==> config.mk <==
export PLATFORM = asap7
export DESIGN_NAME = jpeg_line_buffer_ctrl
export DESIGN_NICKNAME = d
export VERILOG_FILES = /design/src/rtl/jpeg_line_buffer_ctrl.sv
export SDC_FILE = /design/constraint.sdc
export NUM_CORES = 1
export LEC_CHECK = 0
export BUFFER_PORTS_ARGS = -buffer_cell BUFx2_ASAP7_75t_R
export CORE_ASPECT_RATIO = 0.8
export CORE_MARGIN = 1
export CORE_UTILIZATION = 40
export CORNER = BC
export CTS_CLUSTER_DIAMETER = 15
export DETAILED_ROUTE_END_ITERATION = 6
export GPL_TIMING_DRIVEN = 0
export PLACE_DENSITY = 0.65
export SYNTH_ARGS = -nofsm -noshare
export SYNTH_HDL_FRONTEND = slang
export SYNTH_SLANG_ARGS = --single-unit
==> constraint.sdc <==
# times in ps, capacitances in fF
create_clock -name clk -period 285 [get_ports clk]
set_input_delay 42.75 -clock clk [delete_from_list [all_inputs] [get_ports clk]]
set_output_delay 42.75 -clock clk [all_outputs]
set_load 1 [all_outputs]
==> src/rtl/jpeg_line_buffer_ctrl.sv <==
// -----------------------------------------------------------------------------
// jpeg_line_buffer_ctrl
//
// Ping-pong strip controller for the 64-bit x 2880-word dual-port EBR line
// buffer of the JPEG encoder. The write side fills one 8-line bank with
// raster-order pixel words. The read side drains the other bank in 8x8-block
// column order towards the DCT. Each bank runs its own
// EMPTY -> FILLING -> FULL -> DRAINING life cycle. Because of that cycle, the
// writer and the reader never own the same bank at the same time.
//
// Optional feature (macro LB_FLUSH_EN):
//   Adds the flush_i pulse. A FILLING bank holding k complete lines
//   (1 <= k < 8) is closed at once. The reader then repeats line k-1 for
//   rows k..7, which gives bottom edge padding. Any partial line is dropped.
//   When the macro is undefined, a bank closes only after STRIP_LINES lines.
//
// Ports
//   clk, resetn         single clock (EBR clocks tie to it), async active-low reset
//   frame_start_i       latches cfg_wpl_i, clears pointers; only when both banks EMPTY
//   cfg_wpl_i   [7:0]   words per line (0 -> 1, clamped to MAX_WPL)
//   flush_i             (LB_FLUSH_EN only) close the filling bank early
//   in_valid_i/in_ready_o/in_data_i[63:0]       raster pixel words, byte 0 leftmost
//   out_valid_o/out_ready_i/out_data_o[63:0]    block-column-order words to DCT
//   out_row_last_o      word is row 7 of its 8x8 block
//   out_strip_last_o    word is the final word of the bank
//   ram_wr_en_o, ram_ben_o[7:0], ram_wr_addr_o[11:0], ram_wr_data_o[63:0]
//   ram_rd_en_o, ram_rd_addr_o[11:0], ram_rd_data_i[63:0] (1-cycle latency)
//   bank_full_o [1:0]   per-bank FULL/DRAINING status
// -----------------------------------------------------------------------------
module jpeg_line_buffer_ctrl #(
  parameter int BANK_WORDS  = 1440,
  parameter int STRIP_LINES = 8,
  parameter int MAX_WPL     = 180
) (
  input  logic        clk,
  input  logic        resetn,
  input  logic        frame_start_i,
  input  logic [7:0]  cfg_wpl_i,
`ifdef LB_FLUSH_EN
  input  logic        flush_i,
`endif
  input  logic        in_valid_i,
  output logic        in_ready_o,
  input  logic [63:0] in_data_i,
  output logic        out_valid_o,
  input  logic        out_ready_i,
  output logic [63:0] out_data_o,
  output logic        out_row_last_o,
  output logic        out_strip_last_o,
  output logic        ram_wr_en_o,
  output logic [7:0]  ram_ben_o,
  output logic [11:0] ram_wr_addr_o,
  output logic [63:0] ram_wr_data_o,
  output logic        ram_rd_en_o,
  output logic [11:0] ram_rd_addr_o,
  input  logic [63:0] ram_rd_data_i,
  output logic [1:0]  bank_full_o
);

  localparam int RW = $clog2(STRIP_LINES);      // row / line index width
  localparam int LW = $clog2(STRIP_LINES + 1);  // line count width (1..8)
  localparam logic [11:0] BANK1_BASE = 12'(BANK_WORDS);

  typedef enum logic [1:0] {
    BANK_EMPTY,
    BANK_FILLING,
    BANK_FULL,
    BANK_DRAINING
  } bank_state_e;

  function automatic logic [11:0] bank_base(input logic b);
    return b ? BANK1_BASE : 12'd0;
  endfunction

  // ---------------------------------------------------------------------------
  // State
  // ---------------------------------------------------------------------------
  bank_state_e       bank_state_q [2];
  logic [LW-1:0]     bank_lines_q [2];   // valid lines held by each bank
  logic              cfg_valid_q;
  logic [7:0]        wpl_q;
  logic              wr_bank_q, rd_bank_q;

  logic [7:0]        wr_col_q;
  logic [RW-1:0]     wr_line_q;
  logic [11:0]       wr_addr_q;

  logic [7:0]        rd_col_q;
  logic [RW-1:0]     rd_row_q;
  logic [11:0]       rd_addr_q;          // address of the next word to issue
  logic [11:0]       rd_col_addr_q;      // base + current column
  logic [LW-1:0]     rd_lines_q;
  logic              rd_issue_done_q;

  logic              inflight_q, inflight_rl_q, inflight_sl_q;
  logic [63:0]       fifo_data_q [2];
  logic              fifo_rl_q   [2];
  logic              fifo_sl_q   [2];
  logic              fifo_wr_ptr_q, fifo_rd_ptr_q;
  logic [1:0]        fifo_cnt_q;

  // ---------------------------------------------------------------------------
  // Combinational control
  // ---------------------------------------------------------------------------
  logic [7:0] cfg_wpl_eff;
  logic       frame_ok, flush_req, flush_hit;
  logic       wr_fire, wr_line_end, wr_strip_end;
  logic       pop, rd_active, rd_row_last, rd_strip_last, rd_row_step;
  logic [1:0] occ;

  assign cfg_wpl_eff = (cfg_wpl_i == 8'd0)          ? 8'd1 :
                       (cfg_wpl_i > 8'(MAX_WPL))    ? 8'(MAX_WPL) : cfg_wpl_i;

  assign frame_ok = frame_start_i &&
                    (bank_state_q[0] == BANK_EMPTY) && (bank_state_q[1] == BANK_EMPTY);

`ifdef LB_FLUSH_EN
  assign flush_req = flush_i;
`else
  assign flush_req = 1'b0;
`endif

  // A flush with no complete line leaves the bank filling.
  assign flush_hit = flush_req && (bank_state_q[wr_bank_q] == BANK_FILLING) &&
                     (wr_line_q != '0);

  // Input is held off during the cycle when frame_start or flush changes the
  // pointers, so that no word can land on a stale address.
  assign in_ready_o = cfg_valid_q && !frame_ok && !flush_req &&
                      ((bank_state_q[wr_bank_q] == BANK_EMPTY) ||
                       (bank_state_q[wr_bank_q] == BANK_FILLING));

  assign wr_fire      = in_valid_i && in_ready_o;
  assign wr_line_end  = (wr_col_q == wpl_q - 8'd1);
  assign wr_strip_end = wr_line_end && (wr_line_q == RW'(STRIP_LINES - 1));

  assign out_valid_o = (fifo_cnt_q != 2'd0);
  assign pop         = out_valid_o && out_ready_i;

  // Count the FIFO slot that frees up this cycle. Without it, the reader would
  // stall every other cycle while the sink takes a word per clock.
  assign occ         = fifo_cnt_q + {1'b0, inflight_q} - {1'b0, pop};
  assign rd_active   = (bank_state_q[rd_bank_q] == BANK_DRAINING) && !rd_issue_done_q;
  assign ram_rd_en_o = rd_active && (occ < 2'd2);

  assign rd_row_last   = (rd_row_q == RW'(STRIP_LINES - 1));
  assign rd_strip_last = rd_row_last && (rd_col_q == wpl_q - 8'd1);
  // Rows past the last valid line hold the address, which replicates that line.
  assign rd_row_step   = (LW'(rd_row_q) + LW'(1)) < rd_lines_q;

  // ---------------------------------------------------------------------------
  // Outputs
  // ---------------------------------------------------------------------------
  assign ram_wr_en_o      = wr_fire;
  assign ram_ben_o        = 8'hFF;
  assign ram_wr_addr_o    = wr_addr_q;
  assign ram_wr_data_o    = wr_fire ? in_data_i : 64'd0;
  assign ram_rd_addr_o    = rd_addr_q;
  assign out_data_o       = out_valid_o ? fifo_data_q[fifo_rd_ptr_q] : 64'd0;
  assign out_row_last_o   = out_valid_o && fifo_rl_q[fifo_rd_ptr_q];
  assign out_strip_last_o = out_valid_o && fifo_sl_q[fifo_rd_ptr_q];

  always_comb begin
    for (int b = 0; b < 2; b++) begin
      bank_full_o[b] = (bank_state_q[b] == BANK_FULL) ||
                       (bank_state_q[b] == BANK_DRAINING);
    end
  end

  // ---------------------------------------------------------------------------
  // Bank FSMs, write pointer and read address sequencer.
  // The write side changes a bank only while that bank is EMPTY/FILLING, and
  // the read side only while it is FULL/DRAINING. So both sides can update
  // bank_state_q in the same cycle and never collide on one bank.
  // ---------------------------------------------------------------------------
  always_ff @(posedge clk or negedge resetn) begin
    if (!resetn) begin
      bank_state_q[0] <= BANK_EMPTY;
      bank_state_q[1] <= BANK_EMPTY;
      bank_lines_q[0] <= LW'(STRIP_LINES);
      bank_lines_q[1] <= LW'(STRIP_LINES);
      cfg_valid_q     <= 1'b0;
      wpl_q           <= 8'd1;
      wr_bank_q       <= 1'b0;
      rd_bank_q       <= 1'b0;
      wr_col_q        <= '0;
      wr_line_q       <= '0;
      wr_addr_q       <= '0;
      rd_col_q        <= '0;
      rd_row_q        <= '0;
      rd_addr_q       <= '0;
      rd_col_addr_q   <= '0;
      rd_lines_q      <= LW'(STRIP_LINES);
      rd_issue_done_q <= 1'b0;
    end else begin
      // ---- write side ----
      if (frame_ok) begin
        cfg_valid_q <= 1'b1;
        wpl_q       <= cfg_wpl_eff;
        wr_bank_q   <= 1'b0;
        rd_bank_q   <= 1'b0;
        wr_col_q    <= '0;
        wr_line_q   <= '0;
        wr_addr_q   <= '0;
      end else if (flush_hit) begin
        bank_state_q[wr_bank_q] <= BANK_FULL;
        bank_lines_q[wr_bank_q] <= LW'(wr_line_q);
        wr_bank_q               <= ~wr_bank_q;
        wr_col_q                <= '0;
        wr_line_q               <= '0;
        wr_addr_q               <= bank_base(~wr_bank_q);
      end else if (wr_fire) begin
        if (bank_state_q[wr_bank_q] == BANK_EMPTY) begin
          bank_state_q[wr_bank_q] <= BANK_FILLING;
        end
        if (wr_strip_end) begin
          bank_state_q[wr_bank_q] <= BANK_FULL;
          bank_lines_q[wr_bank_q] <= LW'(STRIP_LINES);
          wr_bank_q               <= ~wr_bank_q;
          wr_col_q                <= '0;
          wr_line_q               <= '0;
          wr_addr_q               <= bank_base(~wr_bank_q);
        end else if (wr_line_end) begin
          // Raster order is contiguous inside a bank, so the address just counts.
          wr_col_q  <= '0;
          wr_line_q <= wr_line_q + RW'(1);
          wr_addr_q <= wr_addr_q + 12'd1;
        end else begin
          wr_col_q  <= wr_col_q + 8'd1;
          wr_addr_q <= wr_addr_q + 12'd1;
        end
      end

      // ---- read side ----
      if (bank_state_q[rd_bank_q] == BANK_FULL) begin
        bank_state_q[rd_bank_q] <= BANK_DRAINING;
        rd_col_q        <= '0;
        rd_row_q        <= '0;
        rd_addr_q       <= bank_base(rd_bank_q);
        rd_col_addr_q   <= bank_base(rd_bank_q);
        rd_lines_q      <= bank_lines_q[rd_bank_q];
        rd_issue_done_q <= 1'b0;
      end else if (bank_state_q[rd_bank_q] == BANK_DRAINING) begin
        if (ram_rd_en_o) begin
          if (rd_row_last) begin
            // Next column: address restarts at base + col + 1. This avoids a
            // multiplier.
            rd_row_q      <= '0;
            rd_col_q      <= rd_col_q + 8'd1;
            rd_col_addr_q <= rd_col_addr_q + 12'd1;
            rd_addr_q     <= rd_col_addr_q + 12'd1;
            if (rd_strip_last) begin
              rd_issue_done_q <= 1'b1;
            end
          end else begin
            rd_row_q <= rd_row_q + RW'(1);
            if (rd_row_step) begin
              rd_addr_q <= rd_addr_q + {4'd0, wpl_q};
            end
          end
        end
        if (pop && out_strip_last_o) begin
          bank_state_q[rd_bank_q] <= BANK_EMPTY;
          rd_bank_q               <= ~rd_bank_q;
        end
      end
    end
  end

  // ---------------------------------------------------------------------------
  // Output skid FIFO control. Reset discards the read in flight and the
  // queued words.
  // ---------------------------------------------------------------------------
  always_ff @(posedge clk or negedge resetn) begin
    if (!resetn) begin
      inflight_q    <= 1'b0;
      inflight_rl_q <= 1'b0;
      inflight_sl_q <= 1'b0;
      fifo_wr_ptr_q <= 1'b0;
      fifo_rd_ptr_q <= 1'b0;
      fifo_cnt_q    <= 2'd0;
    end else begin
      inflight_q    <= ram_rd_en_o;
      inflight_rl_q <= rd_row_last;
      inflight_sl_q <= rd_strip_last;
      if (inflight_q) begin
        fifo_wr_ptr_q <= ~fifo_wr_ptr_q;
      end
      if (pop) begin
        fifo_rd_ptr_q <= ~fifo_rd_ptr_q;
      end
      fifo_cnt_q <= occ;
    end
  end

  // NOTE: the FIFO storage has no reset. fifo_cnt_q decides which entries are
  // valid, and the outputs are gated by out_valid_o.
  always_ff @(posedge clk) begin
    if (inflight_q) begin
      fifo_data_q[fifo_wr_ptr_q] <= ram_rd_data_i;
      fifo_rl_q[fifo_wr_ptr_q]   <= inflight_rl_q;
      fifo_sl_q[fifo_wr_ptr_q]   <= inflight_sl_q;
    end
  end

endmodule

==> results of run 1 <==
## state kept, by name, indices dropped and copies added, names as in the netlist, 8 cells and up
name           cells
ram_wr_addr_o     12
fifo_data_q      128
rd_col_q           8
rd_col_addr_q     12
wpl_q              8
bank_lines_q       8
wr_col_q           8
ram_rd_addr_o     12
## cell families after synthesis
| logic type | count (synthesis) |
|---|---|
| simple gates | 472 |
| compound gates | 344 |
| buf+inv | 247 |
| flops | 225 |
| xor+xnor | 45 |
| fa+ha+maj | 8 |
| other cells | 1 |
## final cells by class
class                      instances  area (µm²)
buffer                           108        9.27
clock buffer                      19        4.93
clock inverter                     5       0.889
fill                            2234         214
inverter                         138        6.11
multi-input combinational        869        87.8
sequential                       225        73.7
tap                              138        4.02
tie                              101        4.42
timing repair buffer             400        30.4
## layout by cell type (no fill, tap or decap), types with 3 or more instances in the layout
cell type	Yosys	routed
BUFx6f	5	13
AND2x2	27	26
OR4x1	11	11
OAI22x1	4	4
BUFx8	0	4
AND3x1	94	94
NOR2x1	150	149
AO21x1	171	171
AOI22x1	6	6
AO32x1	6	6
MAJx2	6	6
OR5x1	3	3
BUFx16f	0	14
AO22x1	5	5
XNOR2x1	4	4
OR2x2	21	21
OA211x2	82	82
XNOR2x2	27	27
DFFASRHQNx1	93	93
DFFHQNx1	132	132
TIEHIx1	1	101
BUFx2	96	444
INVx2	1	5
OAI21x1	19	19
XOR2x2	14	14
AOI21x1	8	8
NAND2x1	108	108
AO221x1	6	6
OA22x2	5	5
BUFx3	5	47
AND4x1	11	10
INVx1	137	133
OR3x1	35	34
OA21x2	18	18
## what timing repair did
action | 4_1_cts | 5_1_grt
gates cloned | 1 | 0
hold buffers | 72 | 0
setup buffers | 17 | 9
setup endpoints to repair | 105 | 91
resized for setup | 26 | 23
pin swaps | 3 | 9
hold endpoints to repair | 149 | 0
## stage by stage
stage	power (mW)	setup TNS, ps	worst slack, ps
2_1_floorplan	5.21	0	6.99
3_3_place_gp	5.98	-11.8	-8.76
3_5_place_dp	6.00	-16.6	-10.6
4_1_cts	7.06	0	0.0753
5_1_grt	7.34	-217	-7.16
6_report	7.09	-8.78	-1.01
## power groups by stage
stage,logic [mW],clock network [mW],registers (mW)
final,3.72,0.940,2.43
after floorplan,2.78,0,2.43
after global placement,3.51,0,2.46
after detailed placement,3.54,0,2.47
after global routing,3.90,0.984,2.46
after CTS,3.68,0.953,2.43
## worst max-delay path by stage
stage	from	to	slack, ps	cells past startpoint
after floorplan	wpl_q[0]	ram_rd_addr_o[9]	7	10
after global placement	wpl_q[1]	ram_rd_addr_o[9]	-9	10
after detailed placement	wpl_q[1]	ram_rd_addr_o[9]	-11	10
after CTS	fifo_rd_ptr_q	out_data_o[35]	0.08	6
after global routing	bank_state_q[1]	ram_wr_data_o[26]	-7	7
final	bank_state_q[1]	ram_wr_data_o[33]	-1	7
## per-layer routing
| metal | vias to the layer above | GRT usage |
|---|---|---|
| M5 | 0 | 0.0220 |
| M4 | 254 | 0.0210 |
| M6 | 0 | 0 |
| M1 | 5391 | - |
| M3 | 946 | 0.179 |
| M7 | - | 0 |
| M2 | 7490 | 0.241 |
==> results.toml, run 1 <==
[status]
outcome = "finished, violations left"
violations = "setup timing"

[synthesis]
syn_inst = 1342
synth_comb_area_leader = "simple AND/OR/NAND/NOR gates"
synth-simple-area-share = 0.242
synthArstFlopShare = 0.413
synth_top_cell_by_area = "DFFHQNx1"
ys_seq_area_frac = 0.419
synth_top_area_share = 0.219
synthAdderAreaFrac = 0.00680
yosys-top-cells-count = "171 x AO21x1, 150 x NOR2x1, 137 x INVx1"
synth_seq_cells = 225
synth-xor-area-share = 0.0414
synth_area_um2 = 176
synth-compound-area-share = 0.208
avgSynthCellArea_um2 = 0.131
synth_area_leaders = "DFFHQNx1 22%, DFFASRHQNx1 20%, AO21x1 8.5%, NOR2x1 7.5%, OA211x2 5.4%"
ys_warn_count = 1
synthFlopType = "DFFHQNx1"
yosysUniqueCellTypes = 53
yosysMostFrequentCell = "AO21x1"

[sta]
fmax_mhz = 3500
max_slew_margin = 0.584
timing.final.ws_setup_ps = -1.01
finalSetupViolCount = 12
period_minus_slack_ps = 286
hold_violations = 0
rsz0062_at_grt = "true"
worstMarginPinSlew_ps = 133
finClkSkew_ps = 6.32
fin_hold_ws_ps = 3.42
fin_crit_sh = 1.00
drv_slew = 0

[cells_and_area]
post-route-util = 0.509
nets = 2000
final_cells = 2003
design_area_um2 = 222
syn_to_final_growth_pct = 26.0
final_layout_size_suffix_gt1_frac = 0.407
n_antenna_cell = 0

[place]
dp_hpwl_um = 3240
io_buffers = 299
placed_cells = 1881
gp_congestion = 0.591
post_dp_cell_area_um2 = 207

[clock_tree]
cts_sinks = 225
worstSkewPairLatency_ps = 65
path_clk_slew_ps = 14
tritoncts = "built"
root_buffer = "BUFx8"
htree_levels = 1
clock_tree.buffer_depth = 3
cts_buffers = 14

[power]
p_clk_frac = 0.133
p_comb_frac = 0.525
cell_internal_pwr_mw = 4.49
worst_ir_drop_vdd_mv = 8.42
p_sw_frac = 0.367
power.switching_mw = 2.60
pwr_density_cell_mw_per_mm2 = 32000
power_frac_seq = 0.342
leakage_nw = 132

[floorplan]
core_region_area_um2 = 436
rows = 69
ios = 309
die_y_um = 20.8
initial_utilization = 0.404
die-area_um2 = 528
die_w_um = 25.4

[setup_path]
crit_chain = "AND4x2 > AND2x4 > NOR3x2 > BUFx6f > BUFx6f > AND3x1 > BUFx2"
r2r_end = "ram_rd_addr_o[9]"
path_class = "reg -> out"
crit_path_top_delay_cell = "DFFASRHQNx1"
cpLargestDelayFamily = "simple AND/OR/NAND/NOR gates"
reg2reg_from = "wpl_q[0]"
crit_path_max_fanout = 10
cpMostUsedCell = "BUFx6f"
rrSetupSlack_ps = 2
max_stage_delay_ps = 47
cp_data_arrival_time_ps = 243
start_kind = "flop"
cp_data_required_time_ps = 242
endpoint_kind = "primary output"
worstPathBufferInverterCount = 3
r2r_cells = 10

[grt]
grt_pass1_wl_um = 6570
grt_start_max_net_pins = 36
grt_pass1_vias = 12606
track_usage = 0.0946
grt-ovfl-total = 0

[route]
dr.first_iter.drc_count = 357
highest_layer = "M5"
vias = 14081
wire_per_inst_um = 2.16
drt_pass1_iterations = 4
vias_per_cell = 7.03
wl_um = 4320
wl_m4_um = 425
remaining_drc_errors = 0
postRouteAntennaNets = 0
wl_m2_um = 1740
dr_wl_m3_um = 1970

[hold_path]
hp-class = "in -> async"

[flow_run]
cap_violations = 0
No activity file was read; power rests on OpenSTA's default activity.
==> run 2, diff against run 1 <==
Settings changed: PLACE_DENSITY 0.65 to default.
Clock period 285 ps to 315 ps, I/O delays scaled along.
==> results.toml, run 2 (synthesis results as in run 1) <==
[status]
outcome = "finished clean"

[sta]
period_minus_slack_ps = 305
hold_violations = 0
drv_slew = 0
fmax_mhz = 3280
rsz0062_at_grt = "false"
timing.final.ws_setup_ps = 10.2
finalSetupViolCount = 0
finClkSkew_ps = 6.26
fin_crit_sh = 0.968
worstMarginPinSlew_ps = 77.0
max_slew_margin = 0.759

[power]
worst_ir_drop_vdd_mv = 7.94
leakage_nw = 128
pwr_density_cell_mw_per_mm2 = 29100
finalPower_mw = 6.34

[cells_and_area]
syn_to_final_growth_pct = 24.1
regMostFlops = "fifo_data_q"
final_cell_mix = "464 x BUFx2, 171 x AO21x1, 150 x NOR2x1"
final_cells = 1981
largest_reg_flops = 128
mostFrequentLayoutCell = "BUFx2"
design_area_um2 = 218
nets = 1978
n_antenna_cell = 0
final_layout_size_suffix_gt1_frac = 0.397

[place]
dp_slack_ps = 22.2
io_buffers = 299
gp_congestion = 0.585
placed_cells = 1881
dp_hpwl_um = 3330
post_dp_cell_area_um2 = 207

[setup_path]
max_stage_delay_ps = 46
endpoint_kind = "primary output"
crit_path_top_delay_cell = "DFFASRHQNx1"
worstPathBufferInverterCount = 5
crit_chain = "BUFx3 > INVx1 > OA21x2 > OR4x1 > INVx1 > BUFx2 > BUFx2"
cp_data_arrival_time_ps = 258
crit_path_max_fanout = 10
cpLargestDelayFamily = "buffers and inverters"
path_class = "reg -> out"
cp_data_required_time_ps = 268
start_kind = "flop"

[route]
wire_per_inst_um = 2.24
wl_um = 4430
wl_m4_um = 433
remaining_drc_errors = 0
drt_pass1_iterations = 4
dr_wl_m3_um = 1920
vias_per_cell = 6.97
vias = 13808
wl_m2_um = 1870
dr.first_iter.drc_count = 315
postRouteAntennaNets = 0

[clock_tree]
tritoncts = "built"
htree_levels = 1
path_clk_slew_ps = 14
cts_sinks = 225
root_buffer = "BUFx8"
clock_tree.buffer_depth = 3
cts_buffers = 14
worstSkewPairLatency_ps = 64

[floorplan]
ios = 309
core_region_area_um2 = 436
initial_utilization = 0.404
rows = 69
die_y_um = 20.8
die_w_um = 25.4
die-area_um2 = 528

[grt]
grt_pass1_vias = 12597
grt_pass1_wl_um = 6680
track_usage = 0.0972
grt-ovfl-total = 0
grt_start_max_net_pins = 39

[flow_run]
cap_violations = 0

[hold_path]
hp-class = "in -> async"
==> run 2: cell count changes in the layout (fill, tap and decap cells not counted), sizes merged <==
cell     delta
INV         -2
BUF        -18
CKINVDC     -2
==> run 2: timing repair <==
| item | in CTS | in global routing |
|---|---|---|
| resized for setup | 3 | 7 |
| hold buffers | 70 | 1 |
| setup buffers | 4 | 1 |
| endpoints found under the hold margin | 148 | 1 |
| endpoints found under the setup margin | 52 | 50 |
==> run 2: routing by layer <==
metal | up-vias | GRT usage | share of wire
M2 | 7431 | 0.248 | 0.42
M1 | 5350 | - | -
M7 | - | 0 | 0
M4 | 205 | 0.0240 | 0.098
M5 | 0 | 0.0257 | 0.046
M6 | 0 | 0 | 0
M3 | 822 | 0.179 | 0.43
==> run 2: final cells by class <==
class,count,area (µm²)
inverter,138,6.07
sequential,225,73.7
timing repair buffer,377,28.1
clock buffer,23,5.67
tie,101,4.42
fill,2400,217
tap,138,4.02
buffer,109,8.60
multi-input combinational,869,87.6
clock inverter,1,0.102
==> run 2: per-stage QoR <==
| stage | hold slack, ps | TNS, ps | util |
|---|---|---|---|
| after floorplan | 21.5 | 0 | - |
| after global placement | 36.7 | 0 | 0.473 |
| after detailed placement | 36.8 | 0 | 0.475 |
| after CTS | 0.0353 | -99.3 | 0.501 |
| after global routing | 2.17 | 0 | 0.501 |
| final | 3.45 | 0 | 0.501 |
==> run 2: worst paths after layout <==
kind,startpoint,end,slack [ps],depth (start not counted)
worst max-delay path,bank_state_q[1],ram_wr_en_o,10,7
worst min-delay path,resetn,wr_col_q[0],3,2
worst max register to register,wpl_q[0],ram_rd_addr_o[9],18,10
worst min register to register,fifo_sl_q[0],fifo_sl_q[0],37,1
max in group asynchronous,resetn,bank_lines_q[3],229,3
min in group clk,cfg_wpl_i[6],wpl_q[6],7,3
==> run 2: power by group <==
part	internal, mW	switching [mW]	leakage (nW)
clock network	0.500	0.390	5.62
registers	1.81	0.387	31.0
logic	1.72	1.54	91.8
